## src/rtl/spi_transaction_fsm.sv

```systemverilog
// SPI-memory transaction sequencer: counts SCLK edge pulses to capture the
// address/RW byte, then loads the shift register for a read or collects a
// data byte for a write. Outputs are a Moore decode of the state register.
//
// Ports:
//   clk, reset          system clock, synchronous active-high reset
//   chipSelect          conditioned CS, active-low
//   sclkPosEdge         one-clk pulse per SCLK rising edge
//   sclkNegEdge         one-clk pulse per SCLK falling edge
//   rwBit               shift register bit 0 (1=read, 0=write)
//   addrWriteEnable     latch address byte
//   srParallelLoad      shift register parallel load
//   dmWriteEnable       data memory write strobe
//   misoBufferEnable    MISO tri-state enable
//   busy                high in every state except IDLE
module spi_transaction_fsm #(
  parameter int WIDTH = 8,
  parameter int CNTW  = 4
) (
  input  logic clk,
  input  logic reset,
  input  logic chipSelect,
  input  logic sclkPosEdge,
  input  logic sclkNegEdge,
  input  logic rwBit,
  output logic addrWriteEnable,
  output logic srParallelLoad,
  output logic dmWriteEnable,
  output logic misoBufferEnable,
  output logic busy
);

  typedef enum logic [2:0] {
    S_IDLE,
    S_GET_ADDR,
    S_GOT_ADDR,
    S_READ_LOAD,
    S_READ_SEND,
    S_WRITE_GET,
    S_WRITE_STORE,
    S_DONE
  } state_t;

  localparam logic [CNTW-1:0] LAST = CNTW'(WIDTH - 1);

  state_t          r_state;
  state_t          w_next;
  logic [CNTW-1:0] r_count;
  logic [CNTW-1:0] w_count;

  always_ff @(posedge clk) begin
    if (reset) begin
      r_state <= S_IDLE;
      r_count <= '0;
    end else begin
      r_state <= w_next;
      r_count <= w_count;
    end
  end

  always_comb begin
    w_next  = r_state;
    w_count = r_count;
    // CS high outranks every pulse and every one-cycle state
    if (r_state != S_IDLE && chipSelect) begin
      w_next  = S_IDLE;
      w_count = '0;
    end else begin
      case (r_state)
        S_IDLE: begin
          if (!chipSelect) begin
            w_next  = S_GET_ADDR;
            w_count = '0;
          end
        end
        S_GET_ADDR: begin
          if (sclkPosEdge) begin
            w_count = r_count + CNTW'(1);
            if (r_count == LAST) w_next = S_GOT_ADDR;
          end
        end
        S_GOT_ADDR: begin
          w_count = '0;
          w_next  = rwBit ? S_READ_LOAD : S_WRITE_GET;
        end
        S_READ_LOAD: begin
          w_next = S_READ_SEND;
        end
        S_READ_SEND: begin
          if (sclkNegEdge) begin
            w_count = r_count + CNTW'(1);
            if (r_count == LAST) w_next = S_DONE;
          end
        end
        S_WRITE_GET: begin
          if (sclkPosEdge) begin
            w_count = r_count + CNTW'(1);
            if (r_count == LAST) w_next = S_WRITE_STORE;
          end
        end
        S_WRITE_STORE: begin
          w_next = S_DONE;
        end
        S_DONE: begin
          w_next = S_DONE;
        end
        default: begin
          w_next  = S_IDLE;
          w_count = '0;
        end
      endcase
    end
  end

  assign addrWriteEnable  = (r_state == S_GOT_ADDR);
  assign srParallelLoad   = (r_state == S_READ_LOAD);
  assign dmWriteEnable    = (r_state == S_WRITE_STORE);
  assign misoBufferEnable = (r_state == S_READ_SEND);
  assign busy             = (r_state != S_IDLE);

endmodule

```

## config.mk

```make
export PLATFORM = ihp-sg13g2
export DESIGN_NAME = spi_transaction_fsm
export DESIGN_NICKNAME = d
export VERILOG_FILES = /design/src/rtl/spi_transaction_fsm.sv
export SDC_FILE = /design/constraint.sdc
export NUM_CORES = 1
export LEC_CHECK = 0
export BUFFER_PORTS_ARGS = -buffer_cell sg13g2_buf_2
export CAP_MARGIN = 10
export CORE_AREA = 18 18 81 84
export CTS_CLUSTER_DIAMETER = 30
export DETAILED_ROUTE_END_ITERATION = 8
export DIE_AREA = 0 0 99 102
export PLACE_DENSITY = 0.46
export SETUP_SLACK_MARGIN = 0.05
export SLEW_MARGIN = 20
export SYNTH_ARGS = -nofsm -noshare
export SYNTH_HDL_FRONTEND = slang
export SYNTH_SLANG_ARGS = --single-unit
```

## constraint.sdc

```tcl
create_clock -name clk -period 0.9 [get_ports clk]
set_input_delay 0.045 -clock clk [delete_from_list [all_inputs] [get_ports clk]]
set_output_delay 0.045 -clock clk [all_outputs]
set_load 0.01 [all_outputs]
```

### Yosys cells after proc, flatten, opt, wreduce, memory -nomap -nowiden

Cells that the tools add are included.

| word-level totals | value |
|---|---|
| output and inout bits | 5 |
| flip-flop bits (word level) | 7 |

| cells by class | value |
|---|---|
| multiplexer cells | 13 |
| reduce and logical (&&, ||, !) cells | 9 |
| equality and inequality tests | 16 |
| add/sub/neg operators | 1 |

Operator list:

| kind | number |
|---|---|
| 3-bit 2-to-1 mux | 8 |
| 3-bit case mux with 7 select lines | 1 |
| 4-bit case mux with 4 select lines | 1 |
| 3-bit equality test (second input constant) | 4 |
| 4-bit 2-to-1 mux | 3 |
| 2-bit inequality test (second input constant) | 6 |
| 7-bit AND reduction | 1 |
| 3-bit by 2-bit equality test with 1-bit output (second input constant) | 2 |
| 2-bit OR reduction | 3 |
| 4-bit by 1-bit adder with 4-bit output (second input constant) | 1 |
| 4-bit by 3-bit equality test with 1-bit output (second input constant) | 1 |
| 2-bit by 1-bit inequality test with 1-bit output (second input constant) | 2 |
| 4-bit AND reduction | 1 |
| 4-bit nonzero test | 1 |
| 3-bit by 1-bit equality test with 1-bit output (second input constant) | 1 |
| 3-bit zero test | 1 |
| 3-bit nonzero test | 1 |
| 1-bit logical AND | 1 |

### Logic depth before layout (Yosys ltp)

Gate-level depths: netlist (run 1).

| logic depth | value |
|---|---|
| word-level depth | 4 |
| gate-level depth with buffers | 5 |

### Worst setup path before layout (run 1)

OpenSTA, ideal clock, no wires.

| timing | value |
|---|---|
| path kind | reg2reg |
| from | register r_state[0] |
| to | register r_state[0] |
| path slack | 109 ps |
| stages on the path, launching flop included | 6 |
| period minus slack after synthesis | 791 ps |
| data required time | 780 ps |
| data arrival time | 670 ps |
| cells stage by stage | dfrbpq_1 -> buf_8 -> or2_2 -> o21ai_1 -> mux2_1 -> nor2b_1 |

| on the way | value |
|---|---|
| longest elaborated chain between the ends | 3 |
| elaborated cells between the ends (all ways) | 21 |
| classes of those cells | 14 x eq/ne; 1 x mux; 6 x reduce/logical |

Ends and longest elaborated chain:

| item | line | source |
|---|---|---|
| from (decl) | 46 | `state_t r_state;` |
| from (signal assigned) | 56 | `r_state <= w_next;` |
| 3-bit equality test, or another cell as far along | 69 | `case (r_state)` |
| 2-bit OR reduction (no line), or another cell as far along | n/a |  |
| 3-bit case mux with 7 select lines, or another cell as far along | 69 |  |

Several ways; a longest one is shown, not always the timed one.
A chain may end at the register's enable or synchronous reset.

### Worst setup path in the final report (run 1)

| timing | value |
|---|---|
| from | register r_state[2] |
| to | register r_state[0] |

Same word-level chain as after synthesis.

==> results of run 1 <==
power breakdown:
group          internal, µW  switching, µW
clock                  69.4           85.4
sequential              433           6.97
combinational          49.0           59.0
total                   551            151
tightest hold or removal path, delay by kind of cell:
| kind | cells | cell delay, ps |
|---|---|---|
| simple gates | 2 | 120 |
| buf+inv | 1 | 60 |
cells by family after synthesis:
logic type / Yosys count
simple gates: 29
mux: 1
other cells: 1
flops: 7
compound gates: 19
buf+inv: 4
routing by layer:
metal   global-route usage [%]  vias to the layer above  routed length, µm
Metal2                    7.33                      209               1040
Metal3                    3.64                        6                688
Metal1                       -                      265                  -
Metal4                       0                        0                 41
Metal5                       0                        -                  0
cell type report:
cell class / instances / share of cell area, %
sequential: 7 / 31.1
tie: 7 / 4.55
timing repair buffer: 18 / 13.5
inverter: 3 / 1.63
clock inverter: 1 / 0.488
multi-input combinational: 49 / 46.3
clock buffer: 3 / 2.44
worst min path at each step:
stage	depth (start not counted)	startpoint	end	slack, ps
global placement	3	reset	r_state[0]	260
detailed placement	3	reset	r_state[0]	260
CTS	3	reset	r_state[0]	80
global route	3	reset	r_state[0]	70
finish	3	reset	r_state[0]	90
floorplan	2	chipSelect	r_state[0]	170
registers in the layout (all words and copies together), names as in the netlist:
name     flops
r_count      4
r_state      3
metrics by stage:
| stage | util (%) | area, µm² |
|---|---|---|
| floorplan | - | 916 |
| finish | 27.8 | 1120 |
| detailed placement | 25.8 | 1030 |
| CTS | 26.7 | 1070 |
| global route | 27.8 | 1120 |
| global placement | 25.8 | 1030 |
placed cells by master, fill, tap and decap left out, types with 2 or more instances in the layout:
cell,n
inv_1,3
and2_1,2
nand3_1,3
buf_1,7
a21oi_2,3
nand2b_1,3
dfrbpq_1,5
tiehi,7
o21ai_1,5
dfrbpq_2,2
nor2b_1,2
a21o_1,2
a21oi_1,6
nor3_1,2
buf_2,14
nor2_1,5
nand2_1,2
what timing repair did:
item / CTS / global route
pin swaps: 0 / 4
hold buffers: 0 / 0
setup endpoints to repair: 3 / 8
setup buffers: 0 / 1
gates resized for setup: 2 / 9
==> metrics, run 1 <==
Die Wd 99 µm; Tightest Pin Transition 132 ps; placed wire-length estimate 1390 µm; worst r2r src r_state[2]; Total Routing Usage GR 2.65%; crit-path max cell delay 220 ps; cts bufs inserted 3; max-fanout violation count 0; Tot Pwr 703 µW; CP Cell Sequence or2_2, o21ai_1, mux2_1, nor2b_2; Rel. slew slack 94.7%; flop and latch count out of synthesis 7; CP bufs+invs 0; final cell count without fillers 88; Critical Path End r_state[0]; Post-synth top flop dfrbpq_1; Synth top cells by count 8 x a21oi_1, 7 x dfrbpq_1, 5 x nor2_1, 5 x o21ai_1; multiplexer area fraction after synthesis 2.08%; Worst Hold Slack 88.3 ps; Root Buffer buf_2; crit path max fanout 7; Final Hold Vio Count 0; status completed; dpl ws 43.4 ps; fmax 1.23 GHz; Crit path required time 950 ps; r2r setup slk 90 ps; CP Launch Point r_state[2]; Final Worst Setup Slack 86.8 ps; Ports 11; Vias/cell 5.45; Worst R2R Path Depth 4; Area Overhead vs Synth 27.9%; Min-Delay Path Class in -> reg; setup_tns 0 ps; core area 4010 µm²; area taken by flip-flops and latches 347 µm²; largest family of logic cells by synthesized area simple AND/OR/NAND/NOR gates; VDD IR max 0.00218 V; Worst-path clk slew 60 ps; Nets 95; Clock Tree Buf Depth 2; Fill cells 283; Syn Area/Cell 14.3 µm²; Skew-Pair Late Insertion Delay 160 ps; multi-input logic area 517 µm²; # DRC 0; Final GP Congestion 0.436; number of iterations in the first detailed-routing pass 4; xor/xnor cell area share of the yosys netlist 0%; top cell type by total area after synthesis dfrbpq_1; pin count of the biggest net entering global routing 9; top-area cell type share of the netlist area 39.3%; FF-to-FF End r_state[0]; Final min period 813 ps; Max Slew Vio Count 0; FP Rows 17; htree depth 1; Placed Cells 83; share of cells above drive strength 1 31.8%; Crit path depth 4; die area 10,100 µm²; RSZ-0062 raised after global routing true; Seq/Total Area, Yosys 39.3%; DRT Wirelength 1770 µm; cell family with most CP delay flip-flops; GRT overflow 0; CP arrival 860 ps; Mapped Area 873 µm²; Num Clock Sinks 7; cells after synthesis 61; CTS tree done; ant diodes 0; first-pass GRT wire length 2740 µm; starting density of the core 21.8%; Ys Warns 1; simple-gate share of the synthesized area 30.8%; n_taps 0; vias in the first global route 461; WS Path Type reg -> reg; post-route ant nets 0; initial antenna violation count 0; slowest CP cell dfrbpq_2; crit path capture type register; Die Y 102 µm; Layout Skew 8.51 ps; CP Launch Type register; Via Count 480; Synth cell types 25; max-cap violations 0; Initial DRC Count 29; PortBufs 10; Leak 0.184 µW; Routed WL per cell 20.1 µm; synth top area cells dfrbpq_1 39%, a21oi_1 8.3%, o21ai_1 5.2%; Final setup violation count 0; compound-cell area share of the yosys netlist 22.4%; most common cell in the netlist a21oi_1; fin crit share 90.4%; pwr dens 630 nW/µm²
(Power assumes the default switching activity.)
==> run 2: changes to the inputs <==
--- a/config.mk
+++ b/config.mk
@@ -12,6 +12,7 @@
 export DETAILED_ROUTE_END_ITERATION = 8
 export DIE_AREA = 0 0 99 102
 export PLACE_DENSITY = 0.46
+export RECOVER_POWER = 50
 export SETUP_SLACK_MARGIN = 0.05
 export SLEW_MARGIN = 20
 export SYNTH_ARGS = -nofsm -noshare
==> metrics, run 2 (synthesized netlist as in run 1, its figures left out) <==
status completed; multi-input logic area 515 µm²; Metal2 wire length 1020 µm; Largest register FFs 4; first-pass GRT wire length 2740 µm; starting density of the core 21.8%; Ports 11; fin crit share 90.4%; # DRC 0; Die Wd 99 µm; Tot Pwr 702 µW; Initial DRC Count 34; number of iterations in the first detailed-routing pass 5; DRT Wirelength 1770 µm; VDD IR max 0.00218 V; area taken by flip-flops and latches 347 µm²; max-fanout violation count 0; Fill cells 285; initial antenna violation count 0; Final GP Congestion 0.436; Metal3 Wirelength 692 µm; Total Routing Usage GR 2.65%; Final min period 813 ps; RSZ-0062 raised after global routing true; placed wire-length estimate 1390 µm; Tightest Pin Transition 147 ps; Rel. slew slack 94.1%; fmax 1.23 GHz; Root Buffer buf_2; CP arrival 860 ps; most flop-heavy register r_count; Die Y 102 µm; WS Path Type reg -> reg; Routed WL per cell 20.1 µm; commonest non-fill, non-tap cell in the layout buf_2; slowest CP cell dfrbpq_2; Final Hold Vio Count 0; n_taps 0; pin count of the biggest net entering global routing 9; top flop regs r_count (4), r_state (3); Final Worst Setup Slack 86.6 ps; die area 10,100 µm²; length of routed Metal4 wiring 49 µm; Clock Tree Buf Depth 2; crit path max fanout 7; pwr dens 631 nW/µm²; final cell count without fillers 88; cts bufs inserted 3; commonest cells after routing, fill and taps aside 13 x buf_2, 8 x buf_1, 7 x tiehi, 6 x a21oi_1; ant diodes 0; Layout Skew 8.96 ps; crit path capture type register; Num Clock Sinks 7; Worst-path clk slew 60 ps; setup_tns 0 ps; Min-Delay Path Class in -> reg; CTS tree done; CP Launch Type register; PortBufs 10; Area Overhead vs Synth 27.4%; Nets 95; Final setup violation count 0; Final Util 27.7%; cell family with most CP delay flip-flops; Crit path required time 950 ps; max-cap violations 0; CP bufs+invs 0; htree depth 1; Vias/cell 5.61; Skew-Pair Late Insertion Delay 160 ps; vias in the first global route 461; dpl ws 43.4 ps; post-route ant nets 0; core area 4010 µm²; Placed Cells 83; Leak 0.184 µW; Max Slew Vio Count 0; GRT overflow 0; Via Count 494; FP Rows 17; CP Cell Sequence or2_2, o21ai_1, mux2_1, nor2b_2; crit-path max cell delay 220 ps; share of cells above drive strength 1 29.5%
run 2: layout make-up:
class | count | share of cell area [%]
multi-input combinational | 49 | 46.3
sequential | 7 | 31.2
timing repair buffer | 18 | 13.4
tie | 7 | 4.57
clock buffer | 3 | 2.45
inverter | 3 | 1.63
clock inverter | 1 | 0.489
run 2: worst paths after layout:
path,startpoint,to,slack [ps],cells past startpoint
worst max-delay path,r_state[2],r_state[0],90,4
worst max register to register,r_state[2],r_state[0],90,4
worst min-delay path,reset,r_state[0],90,3
worst min register to register,r_count[3],r_count[3],320,2
run 2: per-stage QoR:
step                hold WS [ps]  area (µm²)
floorplan                    167         916
global placement             262        1030
detailed placement           262        1030
CTS                         76.7        1070
global route                74.7        1110
finish                      88.1        1110
run 2: timing repair:
| item | CTS | global route |
|---|---|---|
| pin swaps | 0 | 4 |
| hold buffers | 0 | 0 |
| gates cloned | 0 | 0 |
| setup buffers | 0 | 1 |
| resized for setup | 2 | 9 |
| setup endpoints to repair | 3 | 8 |
run 2: worst min-delay path, stage by stage:
cell,delay [ps]
buf_2,60
nor4_2,40
nor2b_2,80
run 2: power by group:
group / switching [µW] / internal (µW) / total (µW)
registers: 6.96 / 433 / 440
logic: 58.7 / 47.8 / 107
clock network: 85.8 / 69.5 / 155
total: 152 / 550 / 702
run 2: per-layer routing:
metal	vias to the layer above	global-route usage [%]	part of all wire, %
Metal1	265	-	-
Metal2	215	7.33	58
Metal3	12	3.64	39
Metal4	2	0	2.8
Metal5	-	0	0.34
==> run 3: changes to the inputs <==
--- a/config.mk
+++ b/config.mk
@@ -13,7 +13,7 @@
 export DIE_AREA = 0 0 99 102
 export PLACE_DENSITY = 0.46
 export RECOVER_POWER = 50
-export SETUP_SLACK_MARGIN = 0.05
+export SETUP_SLACK_MARGIN = 0.2
 export SLEW_MARGIN = 20
 export SYNTH_ARGS = -nofsm -noshare
 export SYNTH_HDL_FRONTEND = slang
==> metrics, run 3 (synthesized netlist as in run 1, its figures left out) <==
Worst R2R Path Depth 5; most flop-heavy register r_count; max-cap violations 0; core area 4010 µm²; RSZ-0062 raised after global routing true; CP arrival 850 ps; Die Y 102 µm; Skew-Pair Late Insertion Delay 150 ps; Nets 101; Ports 11; crit path capture type register; CP bufs+invs 1; initial antenna violation count 0; Clock Tree Buf Depth 2; placed wire-length estimate 1460 µm; WS Path Type reg -> reg; CP Launch Type register; max-fanout violation count 0; VDD IR max 0.00327 V; final cell count without fillers 94; Root Buffer buf_2; Metal3 Wirelength 774 µm; die area 10,100 µm²; worst r2r src r_state[2]; Final Util 29.4%; CP Cell Sequence buf_2, or2_1, a21oi_2, o21ai_1, a221oi_1; max layer used Metal4; cell family with most CP delay compound AO/OA/AOI/OAI gates; status completed; Max Slew Vio Count 0; GRT overflow 0; DRT Wirelength 1860 µm; Crit path required time 910 ps; commonest cells after routing, fill and taps aside 14 x buf_1, 13 x buf_2, 7 x tiehi; Routed WL per cell 19.8 µm; Worst-path clk slew 50 ps; hold-critical path depth 3; PortBufs 10; n_taps 0; Largest register FFs 4; starting density of the core 21.8%; FF-to-FF End r_state[1]; pin count of the biggest net entering global routing 7; number of iterations in the first detailed-routing pass 4; Num Clock Sinks 7; Final GP Congestion 0.436; pwr dens 592 nW/µm²; htree depth 1; fin crit share 93.9%; Post-CTS Hold Buffers 0; cts bufs inserted 3; Final min period 845 ps; ant diodes 0; share of cells above drive strength 1 30.9%; top flop regs r_count (4), r_state (3); Vias/cell 5.40; Tightest Pin Transition 139 ps; # DRC 0; Initial DRC Count 48; CP Launch Point r_state[2]; Metal2 wire length 1070 µm; commonest non-fill, non-tap cell in the layout buf_1; Final Hold Vio Count 0; crit-path max cell delay 210 ps; fmax 1.18 GHz; vias in the first global route 502; post-route ant nets 0; slowest CP cell dfrbpq_2; Area Overhead vs Synth 35.1%; Via Count 508; Min-Delay Path Class in -> reg; setup_tns 0 ps; Rel. slew slack 94.5%; Layout Skew 4.04 ps; Die Wd 99 µm; first-pass GRT wire length 2950 µm; Total Routing Usage GR 2.72%; Min-Delay Endpoint r_state[0]; Worst Hold Slack 96.2 ps; hold path start reset; length of routed Metal4 wiring 18 µm; crit path max fanout 5; Fill cells 299; Leak 0.176 µW; Placed Cells 86; CTS tree done; Final setup violation count 0; FP Rows 17; r2r setup slk 50 ps
## run 3: cell count changes in the layout (fill, tap and decap cells not counted), sizes merged
cell	previous run	this run
buf	21	27
## run 3: how the worst max path moves through the flow
stage | cells past startpoint | to | slack (ps)
2_1_floorplan | 5 | r_state[0] | 110
3_3_place_gp | 5 | r_state[0] | 6
3_5_place_dp | 5 | r_state[0] | 20
4_1_cts | 4 | r_count[2] | 60
5_1_grt | 4 | r_count[2] | -20
6_report | 5 | r_state[1] | 50
## run 3: tightest hold or removal path: stages
cell and delay (ps):
buf_2 60, nor4_2 40, nor2b_1 70
## run 3: timing repair
action / 4_1_cts / 5_1_grt
setup buffers: 1 / 3
resized for setup: 8 / 7
gates cloned: 0 / 0
setup endpoints to repair: 11 / 11
pin swaps: 3 / 6
## run 3: layer usage
metal	vias up	global-route usage, %
Metal5	-	0
Metal3	7	4.53
Metal4	0	0
Metal2	224	6.54
Metal1	277	-
## run 3: power by group
| part | internal (µW) | switching (µW) | total [µW] |
|---|---|---|---|
| clock network | 69.1 | 73.1 | 142 |
| registers | 434 | 7.68 | 441 |
| logic | 53.5 | 61.6 | 115 |
## run 3: final cells by class
| cell class | count | area [µm²] | area share, % |
|---|---|---|---|
| clock buffer | 3 | 27.2 | 2.31 |
| multi-input combinational | 49 | 539 | 45.7 |
| inverter | 3 | 18.1 | 1.54 |
| sequential | 7 | 347 | 29.4 |
| timing repair buffer | 24 | 192 | 16.3 |
| clock inverter | 1 | 5.44 | 0.462 |
| tie | 7 | 50.8 | 4.31 |
## run 3: metrics by stage
step / cell area [µm²] / total power [µW] / setup slack, ps
5_1_grt: 1180 / 737 / -18.4
2_1_floorplan: 916 / 514 / 109
3_5_place_dp: 1060 / 547 / 19.4
3_3_place_gp: 1060 / 547 / 6.27
6_report: 1180 / 699 / 54.9
4_1_cts: 1120 / 700 / 55.5
